`src/rtl/dds_pkg.sv`:
```
// dds_pkg: shared types and elaboration-time helpers for the DDS wave generator.
package dds_pkg;

    typedef enum logic [1:0] {MODE_SINE, MODE_TRI, MODE_SAW, MODE_SQR} mode_t;

    localparam int     FRAC = 30;
    localparam longint PI_Q = 64'd3373259426;

    function automatic int mid_val(input int dw);
        return 1 << (dw - 1);
    endfunction

    function automatic int amp_val(input int dw);
        return (1 << (dw - 1)) - 1;
    endfunction

    // round(AMP*sin(pi*(2j+1)/2^aw)) via a Q30 Taylor series, so no real math is needed
    function automatic int quarter_entry(input int j, input int aw, input int dw);
        longint x, x2, term, sum;
        x    = (PI_Q * longint'(2 * j + 1)) >>> aw;
        x2   = (x * x) >>> FRAC;
        term = x;
        sum  = x;
        for (int k = 1; k <= 8; k++) begin
            term = -((term * x2) >>> FRAC) / longint'((2 * k) * (2 * k + 1));
            sum  = sum + term;
        end
        return int'((longint'(amp_val(dw)) * sum + (longint'(1) <<< (FRAC - 1))) >>> FRAC);
    endfunction

endpackage

```
`src/rtl/quarter_sine_rom.sv`:
```
// quarter_sine_rom: dual-port synchronous-read quarter-wave sine table.
module quarter_sine_rom
    import dds_pkg::*;
#(
    parameter int ADDR_W = 8,
    parameter int DATA_W = 8
) (
    input  logic              clock,
    input  logic              reset_n,
    input  logic [ADDR_W-3:0] i_addr_a,
    input  logic [ADDR_W-3:0] i_addr_b,
    output logic [DATA_W-2:0] o_data_a,
    output logic [DATA_W-2:0] o_data_b
);
    localparam int N = 1 << (ADDR_W - 2);

    logic [DATA_W-2:0] w_rom [N];
    logic [DATA_W-2:0] r_data_a, r_data_b;

    for (genvar g = 0; g < N; g++) begin : g_rom
        localparam int E = quarter_entry(g, ADDR_W, DATA_W);
        assign w_rom[g] = E[DATA_W-2:0];
    end

    always_ff @(posedge clock or negedge reset_n) begin
        if (!reset_n) begin
            r_data_a <= '0;
            r_data_b <= '0;
        end else begin
            r_data_a <= w_rom[i_addr_a];
            r_data_b <= w_rom[i_addr_b];
        end
    end

    assign o_data_a = r_data_a;
    assign o_data_b = r_data_b;
endmodule

```
`src/rtl/dds_wave_generator.sv`:
```
// dds_wave_generator: phase-accumulator NCO with sine/triangle/saw/square outputs,
// in-phase and quadrature, three pipeline stages after the accumulator.
module dds_wave_generator
    import dds_pkg::*;
#(
    parameter int PHASE_W     = 24,
    parameter int ADDR_W      = 8,
    parameter int DATA_W      = 8,
    parameter int SYNC_UPDATE = 1
) (
    input  logic               clock,
    input  logic               reset_n,
    input  logic               en,
    input  logic [PHASE_W-1:0] ftw_in,
    input  logic               ftw_valid,
    output logic               ftw_ready,
    input  logic [ADDR_W-1:0]  phase_off,
    input  logic               phase_clr,
    input  logic [1:0]         mode,
    output logic [DATA_W-1:0]  q,
    output logic [DATA_W-1:0]  q_quad,
    output logic               out_valid
);
    localparam logic [DATA_W-1:0] MID = DATA_W'(mid_val(DATA_W));
    localparam logic [ADDR_W-1:0] QTR = ADDR_W'(1 << (ADDR_W - 2));

    logic [PHASE_W-1:0] r_acc, r_ftw_active, w_sum;
    logic               w_carry, w_wrap;
    logic [ADDR_W-1:0]  w_a, r_a1, r_aq1, r_a2, r_aq2;
    logic [ADDR_W-3:0]  w_idx_a, w_idx_b;
    logic [DATA_W-2:0]  w_ent_a, w_ent_b;
    logic [DATA_W-1:0]  r_q, r_qq;
    mode_t              r_mode1, r_mode2;
    logic               r_en1, r_en2, r_valid;

    assign {w_carry, w_sum} = {1'b0, r_acc} + {1'b0, r_ftw_active};
    assign w_wrap           = phase_clr || (en && w_carry);

    always_ff @(posedge clock or negedge reset_n) begin
        if (!reset_n)
            r_acc <= '0;
        else if (phase_clr)
            r_acc <= '0;
        else if (en)
            r_acc <= w_sum;
    end

    if (SYNC_UPDATE != 0) begin : g_sync
        logic [PHASE_W-1:0] r_pending;
        logic               r_pend_full;
        // the wrap add still uses the old word; the pending one takes over afterwards
        always_ff @(posedge clock or negedge reset_n) begin
            if (!reset_n) begin
                r_ftw_active <= '0;
                r_pending    <= '0;
                r_pend_full  <= 1'b0;
            end else if (w_wrap && r_pend_full) begin
                r_ftw_active <= r_pending;
                r_pend_full  <= 1'b0;
            end else if (ftw_valid && !r_pend_full) begin
                r_pending    <= ftw_in;
                r_pend_full  <= 1'b1;
            end
        end
        assign ftw_ready = !r_pend_full;
    end else begin : g_direct
        always_ff @(posedge clock or negedge reset_n) begin
            if (!reset_n)
                r_ftw_active <= '0;
            else if (ftw_valid)
                r_ftw_active <= ftw_in;
        end
        assign ftw_ready = 1'b1;
    end

    assign w_a = r_acc[PHASE_W-1 -: ADDR_W] + phase_off;

    always_ff @(posedge clock or negedge reset_n) begin
        if (!reset_n) begin
            r_a1    <= '0;
            r_aq1   <= '0;
            r_mode1 <= MODE_SINE;
            r_en1   <= 1'b0;
        end else begin
            r_a1    <= w_a;
            r_aq1   <= w_a + QTR;
            r_mode1 <= mode_t'(mode);
            r_en1   <= en;
        end
    end

    // odd quadrants read the table backwards; the sign comes from the address MSB
    assign w_idx_a = r_a1[ADDR_W-2]  ? ~r_a1[ADDR_W-3:0]  : r_a1[ADDR_W-3:0];
    assign w_idx_b = r_aq1[ADDR_W-2] ? ~r_aq1[ADDR_W-3:0] : r_aq1[ADDR_W-3:0];

    quarter_sine_rom #(.ADDR_W(ADDR_W), .DATA_W(DATA_W)) u_rom (
        .clock    (clock),
        .reset_n  (reset_n),
        .i_addr_a (w_idx_a),
        .i_addr_b (w_idx_b),
        .o_data_a (w_ent_a),
        .o_data_b (w_ent_b)
    );

    always_ff @(posedge clock or negedge reset_n) begin
        if (!reset_n) begin
            r_a2    <= '0;
            r_aq2   <= '0;
            r_mode2 <= MODE_SINE;
            r_en2   <= 1'b0;
        end else begin
            r_a2    <= r_a1;
            r_aq2   <= r_aq1;
            r_mode2 <= r_mode1;
            r_en2   <= r_en1;
        end
    end

    function automatic logic [DATA_W-1:0] shape(input logic [ADDR_W-1:0] a,
                                                 input logic [DATA_W-2:0] ent,
                                                 input mode_t m);
        logic [ADDR_W-2:0]        t;
        logic [ADDR_W+DATA_W-2:0] tw;
        logic [ADDR_W+DATA_W-1:0] sw;
        t  = a[ADDR_W-1] ? ~a[ADDR_W-2:0] : a[ADDR_W-2:0];
        tw = {t, {DATA_W{1'b0}}};
        sw = {a, {DATA_W{1'b0}}};
        return m == MODE_SINE ? (a[ADDR_W-1] ? MID - {1'b0, ent} : MID + {1'b0, ent}) :
               m == MODE_TRI  ? tw[ADDR_W+DATA_W-2 -: DATA_W] :
               m == MODE_SAW  ? sw[ADDR_W+DATA_W-1 -: DATA_W] :
               (a[ADDR_W-1] ? '0 : '1);
    endfunction

    always_ff @(posedge clock or negedge reset_n) begin
        if (!reset_n) begin
            r_q     <= MID;
            r_qq    <= MID;
            r_valid <= 1'b0;
        end else begin
            r_q     <= shape(r_a2, w_ent_a, r_mode2);
            r_qq    <= shape(r_aq2, w_ent_b, r_mode2);
            r_valid <= r_en2;
        end
    end

    assign q         = r_q;
    assign q_quad    = r_qq;
    assign out_valid = r_valid;
endmodule

```
`config.mk`:
```
export PLATFORM = asap7
export DESIGN_NAME = dds_wave_generator
export DESIGN_NICKNAME = d
export VERILOG_FILES = /design/src/rtl/dds_pkg.sv /design/src/rtl/quarter_sine_rom.sv /design/src/rtl/dds_wave_generator.sv
export SDC_FILE = /design/constraint.sdc
export NUM_CORES = 1
export LEC_CHECK = 0
export BUFFER_PORTS_ARGS = -buffer_cell BUFx2_ASAP7_75t_R
export CAP_MARGIN = 25
export CORE_MARGIN = 0.75
export CORE_UTILIZATION = 60
export CORNER = BC
export CTS_CLUSTER_SIZE = 30
export DETAILED_ROUTE_END_ITERATION = 8
export GPL_ROUTABILITY_DRIVEN = 1
export PLACE_DENSITY = 0.84
export SETUP_SLACK_MARGIN = 50.0
export SYNTH_ARGS = -nofsm -noshare
export SYNTH_HDL_FRONTEND = slang
export SYNTH_SLANG_ARGS = --single-unit
```
`constraint.sdc`:
```
# times in ps, capacitances in fF
create_clock -name clock -period 700 [get_ports clock]
set_clock_uncertainty 5 [all_clocks]
set_input_delay 35 -clock clock [delete_from_list [all_inputs] [get_ports clock]]
set_output_delay 35 -clock clock [all_outputs]
set_load 2 [all_outputs]
```
==> results of run 1 <==
[timing repair]
item,in CTS,in global routing
hold buffers,58,7
setup buffers,0,0
hold endpoints to repair,63,7
resized for setup,0,0
[cells by family (layout without fill, tap and decap cells)]
kind of cell             after synthesis  in the layout
AO/OA/AOI/OAI                        348            348
XOR/XNOR                              87             87
adder cells (fa/ha/maj)               26             26
buffers and inverters                214            282
flip-flops                           130            130
other                                  1            130
AND/OR/NAND/NOR                      332            332
[routing by layer]
metal	vias to the layer above	share of wire [%]
M1	4212	-
M2	6163	31
M3	854	54
M4	89	12
M5	0	2.6
M6	0	0
M7	-	0
[report_power, final]
part | internal, mW | leakage [nW] | total [mW] | switching, mW
clock network | 0.162 | 4.58 | 0.303 | 0.141
logic | 0.870 | 69.9 | 1.63 | 0.763
registers | 0.470 | 15.2 | 0.694 | 0.224
[registers in the layout (all words and copies together), names as in the netlist]
signal / count
g_sync.r_pending: 24
r_acc: 24
r_ftw_active: 24
q: 8
q_quad: 8
r_aq1: 8
r_aq2: 8
u_rom.o_data_a: 7
u_rom.o_data_b: 7
r_a1: 2
r_a2: 2
r_mode1: 2
r_mode2: 2
g_sync.r_pend_full: 1
out_valid: 1
r_en1: 1
r_en2: 1
[critical path, cell delays in order, from the launching register on]
cell and delay (ps):
DFFASRHQNx1 56, NOR2x1 16, FAx1 23, MAJx2 27
OA211x2 26, OR3x1 22, OA211x2 32, OAI21x1 59
AOI22x1 78, OA21x2 36
[path summary, 6_finish.rpt]
path / depth (start not counted) / endpoint / from / slack (ps)
min: 2 / q_quad[0] / reset_n / -10
max reg2reg: 9 / r_ftw_active[8] / r_ftw_active[0] / 298
max: 9 / r_ftw_active[8] / r_ftw_active[0] / 298
min reg2reg: 1 / r_a2[7] / r_a1[7] / 24
min in group clock: 4 / g_sync.r_pending[23] / ftw_in[23] / 0.7
max in group asynchronous: 3 / r_acc[14] / reset_n / 541
[final cells by class]
cell class / instances / area share (%)
multi-input combinational: 793 / 52.6
sequential: 130 / 29.4
timing repair buffer: 125 / 5.59
tie: 130 / 3.39
inverter: 125 / 3.26
clock buffer: 19 / 2.19
tap: 116 / 2.02
clock inverter: 13 / 1.57
[per-stage QoR]
step | hold slack [ps] | total power, mW
6_report | -10.2 | 2.63
5_1_grt | 0.600 | 2.71
4_1_cts | 0.0208 | 2.61
3_5_place_dp | 26.4 | 2.30
3_3_place_gp | 26.0 | 2.28
2_1_floorplan | 4.21 | 2.17
[layout by cell type, fill, tap and decap left out, types with 9 or more instances in the layout]
master       instances
AO32x1              13
AND3x1              67
MAJx2               24
AOI21x1             18
NOR2x1              36
OAI22x1             11
OAI21x1             28
DFFASRHQNx1        130
OR3x1               46
AND2x2              47
AND4x1              20
AO21x1              94
OA21x2              71
OR4x1                9
OA22x2               9
BUFx10              16
AO221x1             36
BUFx2              121
NAND2x1             70
OR2x2               21
XOR2x2              37
XNOR2x2             46
OA211x2             38
TIEHIx1            130
INVx1              125
==> results.json, run 1 <==
{
  "crit_required_ps": 751,
  "hold_violations": 7,
  "grt_use_total_pct": 12.2,
  "finalSetupViolations": 0,
  "avgSynthCellArea_sq_um": 0.132,
  "worstPathArrival_ps": 452,
  "num_vias": 11318,
  "yosysTopAreaCellShare_pct": 32.9,
  "synth_fa_ha_area_share_pct": 2.37,
  "die_w_um": 17.3,
  "grt_max_degree": 67,
  "route.m4.wl_um": 353,
  "dp_cells": 1353,
  "worst_pin_slew_ps": 206,
  "clkTransAtPathRegs_ps": 14,
  "synth-simple-area-share_pct": 20.2,
  "startpoint_type": "flip-flop",
  "synth-seq-cells": 130,
  "start_util_pct": 60.8,
  "layout-drive-gt1-share_pct": 34.6,
  "layout_min_cycle_time_ps": 402,
  "cts_tree": "done",
  "tns_ps": 0,
  "register_area_sq_um": 49.3,
  "clk_path_buf_depth": 2,
  "drt-initial-drc-count": 365,
  "m4_usage_pct": 2.64,
  "area_growth_pct": 11.7,
  "cts_buffers": 17,
  "clock_latency_ps": 68,
  "synth.most_common_cell": "DFFASRHQNx1",
  "synth.area.top_cells": "DFFASRHQNx1 (33%), AO21x1 (5.5%), XNOR2x2 (4.9%)",
  "postRouteAntennaNets": 0,
  "grt_pass1_vias": 10260,
  "ys.flop_type": "DFFASRHQNx1",
  "ir_drop_v": 0.00512,
  "dieArea_sq_um": 300,
  "postLayoutCellArea_sq_um": 168,
  "ys_warn_count": 1,
  "powerDensity_mw_per_mm2": 15700,
  "final_core_util_pct": 67.8,
  "multi_input_area_sq_um": 88.0,
  "io_buffers": 56,
  "critPathCaptureType": "flip-flop",
  "min_period_over_period_pct": 57.4,
  "ys_async_sr_fraction_pct": 100,
  "critPathMaxFanout": 28,
  "rsz0062_at_grt": "no",
  "synth_area_sq_um": 150,
  "via_per_inst": 7.80,
  "core_area_sq_um": 247,
  "place.gp.congestion": 0.605,
  "violations": "negative hold slack",
  "diodes": 0,
  "synth_comb_area_leader": "compound AO/OA/AOI/OAI gates",
  "power.static_leakage_nw": 89.6,
  "fmax_mhz": 2490,
  "path_class": "flip-flop to flip-flop",
  "firstDrtPassIters": 4,
  "numClockSinks": 130,
  "dp_worst_setup_slack_ps": 312,
  "synth_commonest_cells": "DFFASRHQNx1 (130), INVx1 (125), AO21x1 (94), BUFx2 (77), OA21x2 (71)",
  "yosysSeqAreaShare_pct": 32.9,
  "synthCells": 1138,
  "grt_overflow_total": 0,
  "boundaryPins": 57,
  "synth_top_area_cell": "DFFASRHQNx1",
  "slew_headroom_pct": 35.6,
  "wl_m3_mm": 1.67,
  "hpwl_mm": 2.13,
  "use_m3_pct": 27.6,
  "grt_pass1_wl_mm": 4.86,
  "synth_cell_types": 42,
  "drv_slew": 0,
  "final_cells": 1451,
  "use_m2_pct": 26.1,
  "cts-root-buf": "BUFx4",
  "die_h_um": 17.3,
  "fin_ws_ps": 298,
  "nFillCells": 1263,
  "std_cell_rows": 58,
  "timing.hold.ws_ps": -10.2,
  "status": "finished with violations",
  "routed_wl_mm": 3.06,
  "synth_compound_area_share_pct": 26.8,
  "gr-max-usage-layer": "M3",
  "wl_m2_um": 962,
  "drc": 0,
  "num-nets-final": 1363,
  "post_drt_wl_per_cell_um": 2.11,
  "cts_max_level": 4,
  "synth_xor_area_share_pct": 9.34,
  "dpl_cell_area_sq_um": 156,
  "min_path_type": "input port to async pin",
  "maxCapViolCount": 0
}
Power figures use the tool's default switching activity.
==> inputs of run 2 (changes only) <==
Settings changed: CORE_UTILIZATION 60 to 57.
Clock period 700 ps to 340 ps, I/O delays scaled along.
==> results.json, run 2 (synthesis gave the netlist of run 1 again) <==
{
  "p_comb_share_pct": 65.4,
  "nFillCells": 1216,
  "drt-initial-drc-count": 404,
  "cts_max_level": 4,
  "routed_wl_mm": 3.30,
  "fmax_mhz": 3510,
  "reg_top3": "g_sync.r_pending x24, r_acc x24, r_ftw_active x24",
  "multi_input_area_sq_um": 88.2,
  "worst_pin_slew_ps": 184,
  "layout-drive-gt1-share_pct": 38.7,
  "final_cell_mix": "BUFx2 (167), DFFASRHQNx1 (130), TIEHIx1 (130)",
  "critPathMaxStageDelay_ps": 67,
  "cts-root-buf": "BUFx4",
  "drv_slew": 0,
  "boundaryPins": 57,
  "register_area_sq_um": 49.3,
  "clkTransAtPathRegs_ps": 16,
  "rsz0062_at_grt": "yes",
  "p_int_mw": 3.16,
  "num_vias": 11999,
  "p_sw_mw": 2.39,
  "clk_path_buf_depth": 2,
  "clkPwrFrac_pct": 11.1,
  "finalSetupViolations": 0,
  "seqPwrFrac_pct": 23.6,
  "min_period_over_period_pct": 83.8,
  "post_drt_wl_per_cell_um": 2.15,
  "std_cell_rows": 59,
  "die_w_um": 17.7,
  "crit_required_ps": 393,
  "m4_usage_pct": 2.57,
  "cpMaxStageDelayCell": "DFFASRHQNx1",
  "crit_top_cell": "BUFx3",
  "slew_headroom_pct": 42.6,
  "crit_chain": "OA22x2, OR4x1, AO21x1, OA211x2, OAI21x1, BUFx3, AOI22x1, BUFx3, OA21x2",
  "drc": 0,
  "grt_use_total_pct": 12.5,
  "ir_drop_v": 0.0104,
  "clock_latency_ps": 65,
  "path_class": "flip-flop to flip-flop",
  "hold_violations": 0,
  "layout_min_cycle_time_ps": 285,
  "numClockSinks": 130,
  "gr-max-usage-layer": "M2",
  "hpwl_mm": 2.23,
  "place.gp.congestion": 0.586,
  "grt_max_degree": 48,
  "start_util_pct": 58.1,
  "critPathCaptureType": "flip-flop",
  "core_area_sq_um": 258,
  "via_per_inst": 7.80,
  "critPathMaxFanout": 8,
  "maxCapViolCount": 0,
  "sw_frac_of_total_pct": 43.1,
  "firstDrtPassIters": 7,
  "power.static_leakage_nw": 95.3,
  "cp_top_family": "compound AO/OA/AOI/OAI gates",
  "powerDensity_mw_per_mm2": 31800,
  "use_m3_pct": 27.6,
  "num-nets-final": 1448,
  "status": "finished clean",
  "startpoint_type": "flip-flop",
  "io_buffers": 56,
  "tns_ps": 0,
  "postRouteAntennaNets": 0,
  "grt_pass1_vias": 10619,
  "diodes": 0,
  "final_common_cell": "BUFx2",
  "grt_pass1_wl_mm": 5.24,
  "grt_overflow_total": 0,
  "path_buf_inv": 2,
  "use_m2_pct": 28.4,
  "min_path_type": "input port to async pin",
  "cts_tree": "done",
  "dieArea_sq_um": 314,
  "timing.hold.ws_ps": 0.645,
  "worstPathArrival_ps": 338,
  "cts_buffers": 17,
  "area_growth_pct": 16.7,
  "die_h_um": 17.7
}
[run 2: cell types whose count changed in the layout (fill, tap and decap cells not counted)]
| cell | before | now |
|---|---|---|
| BUFx2 | 121 | 167 |
| BUFx3 | 4 | 36 |
| BUFx6f | 0 | 6 |
| CKINVDCx6p67 | 2 | 4 |
| INVx1 | 125 | 123 |
| INVx2 | 0 | 2 |
| AND3x1 | 67 | 66 |
| AND3x2 | 0 | 1 |
| AOI22x1 | 3 | 4 |
| BUFx12 | 1 | 0 |
| BUFx12f | 1 | 0 |
| INVx3 | 1 | 0 |
| INVx5 | 3 | 4 |
[run 2: area by class of cell]
class / instances / share of cell area (%)
clock buffer: 17 / 1.92
clock inverter: 15 / 1.92
inverter: 125 / 3.14
multi-input combinational: 794 / 50.4
sequential: 130 / 28.2
tap: 118 / 1.97
tie: 130 / 3.25
timing repair buffer: 209 / 9.26
[run 2: power groups by stage]
stage / sequential [mW] / combinational, mW / clock (mW)
final: 1.31 / 3.63 / 0.614
after global routing: 1.33 / 3.75 / 0.636
after CTS: 1.31 / 3.56 / 0.616
after detailed placement: 1.33 / 3.43 / 0
after global placement: 1.32 / 3.40 / 0
after floorplan: 1.16 / 3.32 / 0
[run 2: per-layer routing]
metal | routed length, um | vias to the layer above
M7 | 0 | -
M6 | 1 | 0
M1 | - | 4386
M5 | 51 | 2
M2 | 1010 | 6499
M3 | 1780 | 1040
M4 | 458 | 72
[run 2: stage by stage]
step | cell area, sq um | instances | total power, mW | util (%) | setup slack, ps
floorplan | 156 | 1267 | 4.48 | - | 42.3
global placement | 158 | 1376 | 4.72 | 61.3 | 30.9
detailed placement | 158 | 1376 | 4.76 | 61.3 | 29.3
CTS | 174 | 1532 | 5.49 | 67.6 | 53.8
global route | 175 | 1538 | 5.71 | 67.8 | 49.1
finish | 175 | 1538 | 5.56 | 67.8 | 55.1
[run 2: repair_timing]
| item | CTS | global route |
|---|---|---|
| hold endpoints to repair | 91 | 0 |
| setup buffers | 9 | 5 |
| resized for setup | 8 | 3 |
| cloned | 3 | 1 |
| pin swaps | 4 | 4 |
| hold buffers | 112 | 0 |
| endpoints found under the setup margin | 26 | 27 |
[run 2: worst reg2reg max path, stage by stage (launching register included)]
cell and delay, ps:
DFFASRHQNx1 67, OA22x2 36, OR4x1 31, AO21x1 17
OA211x2 29, OAI21x1 24, BUFx3 20, AOI22x1 14
BUFx3 21, OA21x2 17
[run 2: worst paths after layout]
kind                                        end  slack, ps             from  cells after the start
hold / removal             g_sync.r_pending[23]        0.6          reset_n                      5
setup / recovery                r_ftw_active[3]         55  r_ftw_active[7]                      9
setup reg to reg                r_ftw_active[3]         55  r_ftw_active[7]                      9
hold reg to reg                           r_en2         23            r_en1                      1
max in group asynchronous             q_quad[7]        229          reset_n                      5
min in group clock                      r_a1[6]        0.7     phase_off[6]                      4
==> inputs of run 3 (changes only) <==
Settings changed: CORE_UTILIZATION 57 to 60.
Clock period 340 ps to 290 ps, I/O delays scaled along.
==> results.json, run 3 (synthesis gave the netlist of run 1 again) <==
{
  "status": "finished clean",
  "postLayoutCellArea_sq_um": 183,
  "dpl_cell_area_sq_um": 161,
  "drc": 0,
  "cts_max_level": 4,
  "finalSetupViolations": 0,
  "timing.hold.ws_ps": 0.225,
  "layout_min_cycle_time_ps": 289,
  "dp_worst_setup_slack_ps": 6.15,
  "critPathMaxFanout": 18,
  "critPathCaptureType": "flip-flop",
  "grt_max_degree": 66,
  "grt_pass1_vias": 11490,
  "num-nets-final": 1533,
  "tns_ps": 0,
  "clk_path_buf_depth": 2,
  "power.static_leakage_nw": 103,
  "num_vias": 12271,
  "reg_top3": "g_sync.r_pending x24, r_acc x24, r_ftw_active x24",
  "firstDrtPassIters": 5,
  "register_area_sq_um": 49.3,
  "diodes": 0,
  "min_period_over_period_pct": 99.5,
  "wl_m2_mm": 1.04,
  "dieArea_sq_um": 300,
  "hold_violations": 0,
  "powerDensity_mw_per_mm2": 37500,
  "routed_wl_mm": 3.42,
  "area_growth_pct": 21.9,
  "worstPathArrival_ps": 331,
  "die_h_um": 17.3,
  "fin_ws_ps": 1.46,
  "layout-drive-gt1-share_pct": 42.9,
  "cts_tree": "done",
  "die_w_um": 17.3,
  "final_cells": 1621,
  "wl_m3_mm": 1.89,
  "cts-root-buf": "BUFx4",
  "rsz0062_at_grt": "yes",
  "clock_latency_ps": 65,
  "numClockSinks": 130,
  "grt_overflow_total": 0,
  "clkTransAtPathRegs_ps": 15,
  "post_drt_wl_per_cell_um": 2.11,
  "final_cell_mix": "BUFx2 (194), DFFASRHQNx1 (130), TIEHIx1 (130)",
  "worst_pin_slew_ps": 154,
  "route.m4.wl_um": 403,
  "startpoint_type": "flip-flop",
  "final_common_cell": "BUFx2",
  "boundaryPins": 57,
  "drv_slew": 0,
  "hpwl_mm": 2.26,
  "min_path_type": "input port to async pin",
  "start_util_pct": 60.8,
  "cts_buffers": 17,
  "io_buffers": 56,
  "fmax_mhz": 3470,
  "top_layer": "M5",
  "std_cell_rows": 58,
  "drt-initial-drc-count": 352,
  "postRouteAntennaNets": 0,
  "grt_pass1_wl_mm": 5.46,
  "nFillCells": 1070,
  "place.gp.congestion": 0.600,
  "dp_cells": 1405,
  "crit_required_ps": 333,
  "via_per_inst": 7.57,
  "slew_headroom_pct": 52.0,
  "grt_use_total_pct": 13.8,
  "path_class": "flip-flop to flip-flop",
  "core_area_sq_um": 247,
  "ir_drop_v": 0.0146,
  "multi_input_area_sq_um": 88.5,
  "r2r_setup_slack_ps": 1,
  "maxCapViolCount": 0
}
## run 3: changes by cell type in the layout (fill, tap and decap cells not counted), sizes merged
cell	previous run	this run
BUF	226	312
AOI22	4	3
CKINVDC	8	7
INV	132	133
## run 3: timing repair
| item | in CTS | in global routing |
|---|---|---|
| hold endpoints to repair | 156 | 1 |
| resized for setup | 13 | 9 |
| cloned | 1 | 0 |
| hold buffers | 137 | 1 |
| pin swaps | 23 | 21 |
| setup endpoints to repair | 49 | 51 |
| setup buffers | 31 | 14 |
## run 3: metrics by stage
stage               power (mW)  util (%)
detailed placement        5.70      65.3
global placement          5.65      65.3
floorplan                 5.25         -
finish                    6.85      74.1
global route              7.05      74.1
CTS                       6.70      73.4
## run 3: cell type report
class                      count  share of cell area, %
inverter                     125                   3.05
tie                          130                   3.11
clock buffer                  17                   1.84
timing repair buffer         295                   13.1
clock inverter                15                   1.71
sequential                   130                   26.9
multi-input combinational    793                   48.4
tap                          116                   1.85
## run 3: routing by layer
metal | vias to the layer above | GRT usage [%]
M7 | - | 0
M6 | 0 | 0
M5 | 0 | 2.94
M4 | 100 | 2.80
M3 | 1027 | 31.6
M2 | 6592 | 29.2
M1 | 4552 | -
## run 3: power by group
group	switching (mW)	leakage (nW)	internal [mW]
Combinational	2.23	83.6	2.44
Sequential	0.331	15.2	1.13
Clock	0.350	4.58	0.371
## run 3: path summary, 6_finish.rpt
kind                                   start               end  depth (start not counted)
worst max register to register      r_acc[1]   r_ftw_active[8]                         10
worst max-delay path                r_acc[1]   r_ftw_active[8]                         10
worst min-delay path                 reset_n        r_mode1[0]                          6
worst min register to register         r_en1             r_en2                          1
min in group clock              phase_off[4]          r_aq1[4]                          5
max in group asynchronous            reset_n  r_ftw_active[19]                          6
## run 3: critical path, cell delays in order (launching register included)
cell and delay, ps:
DFFASRHQNx1 48, INVx2 13, FAx1 23, MAJx2 27, OA211x2 24, OR3x1 21
OA211x2 25, OAI21x1 19, BUFx6f 23, AO221x1 22, OA21x2 18
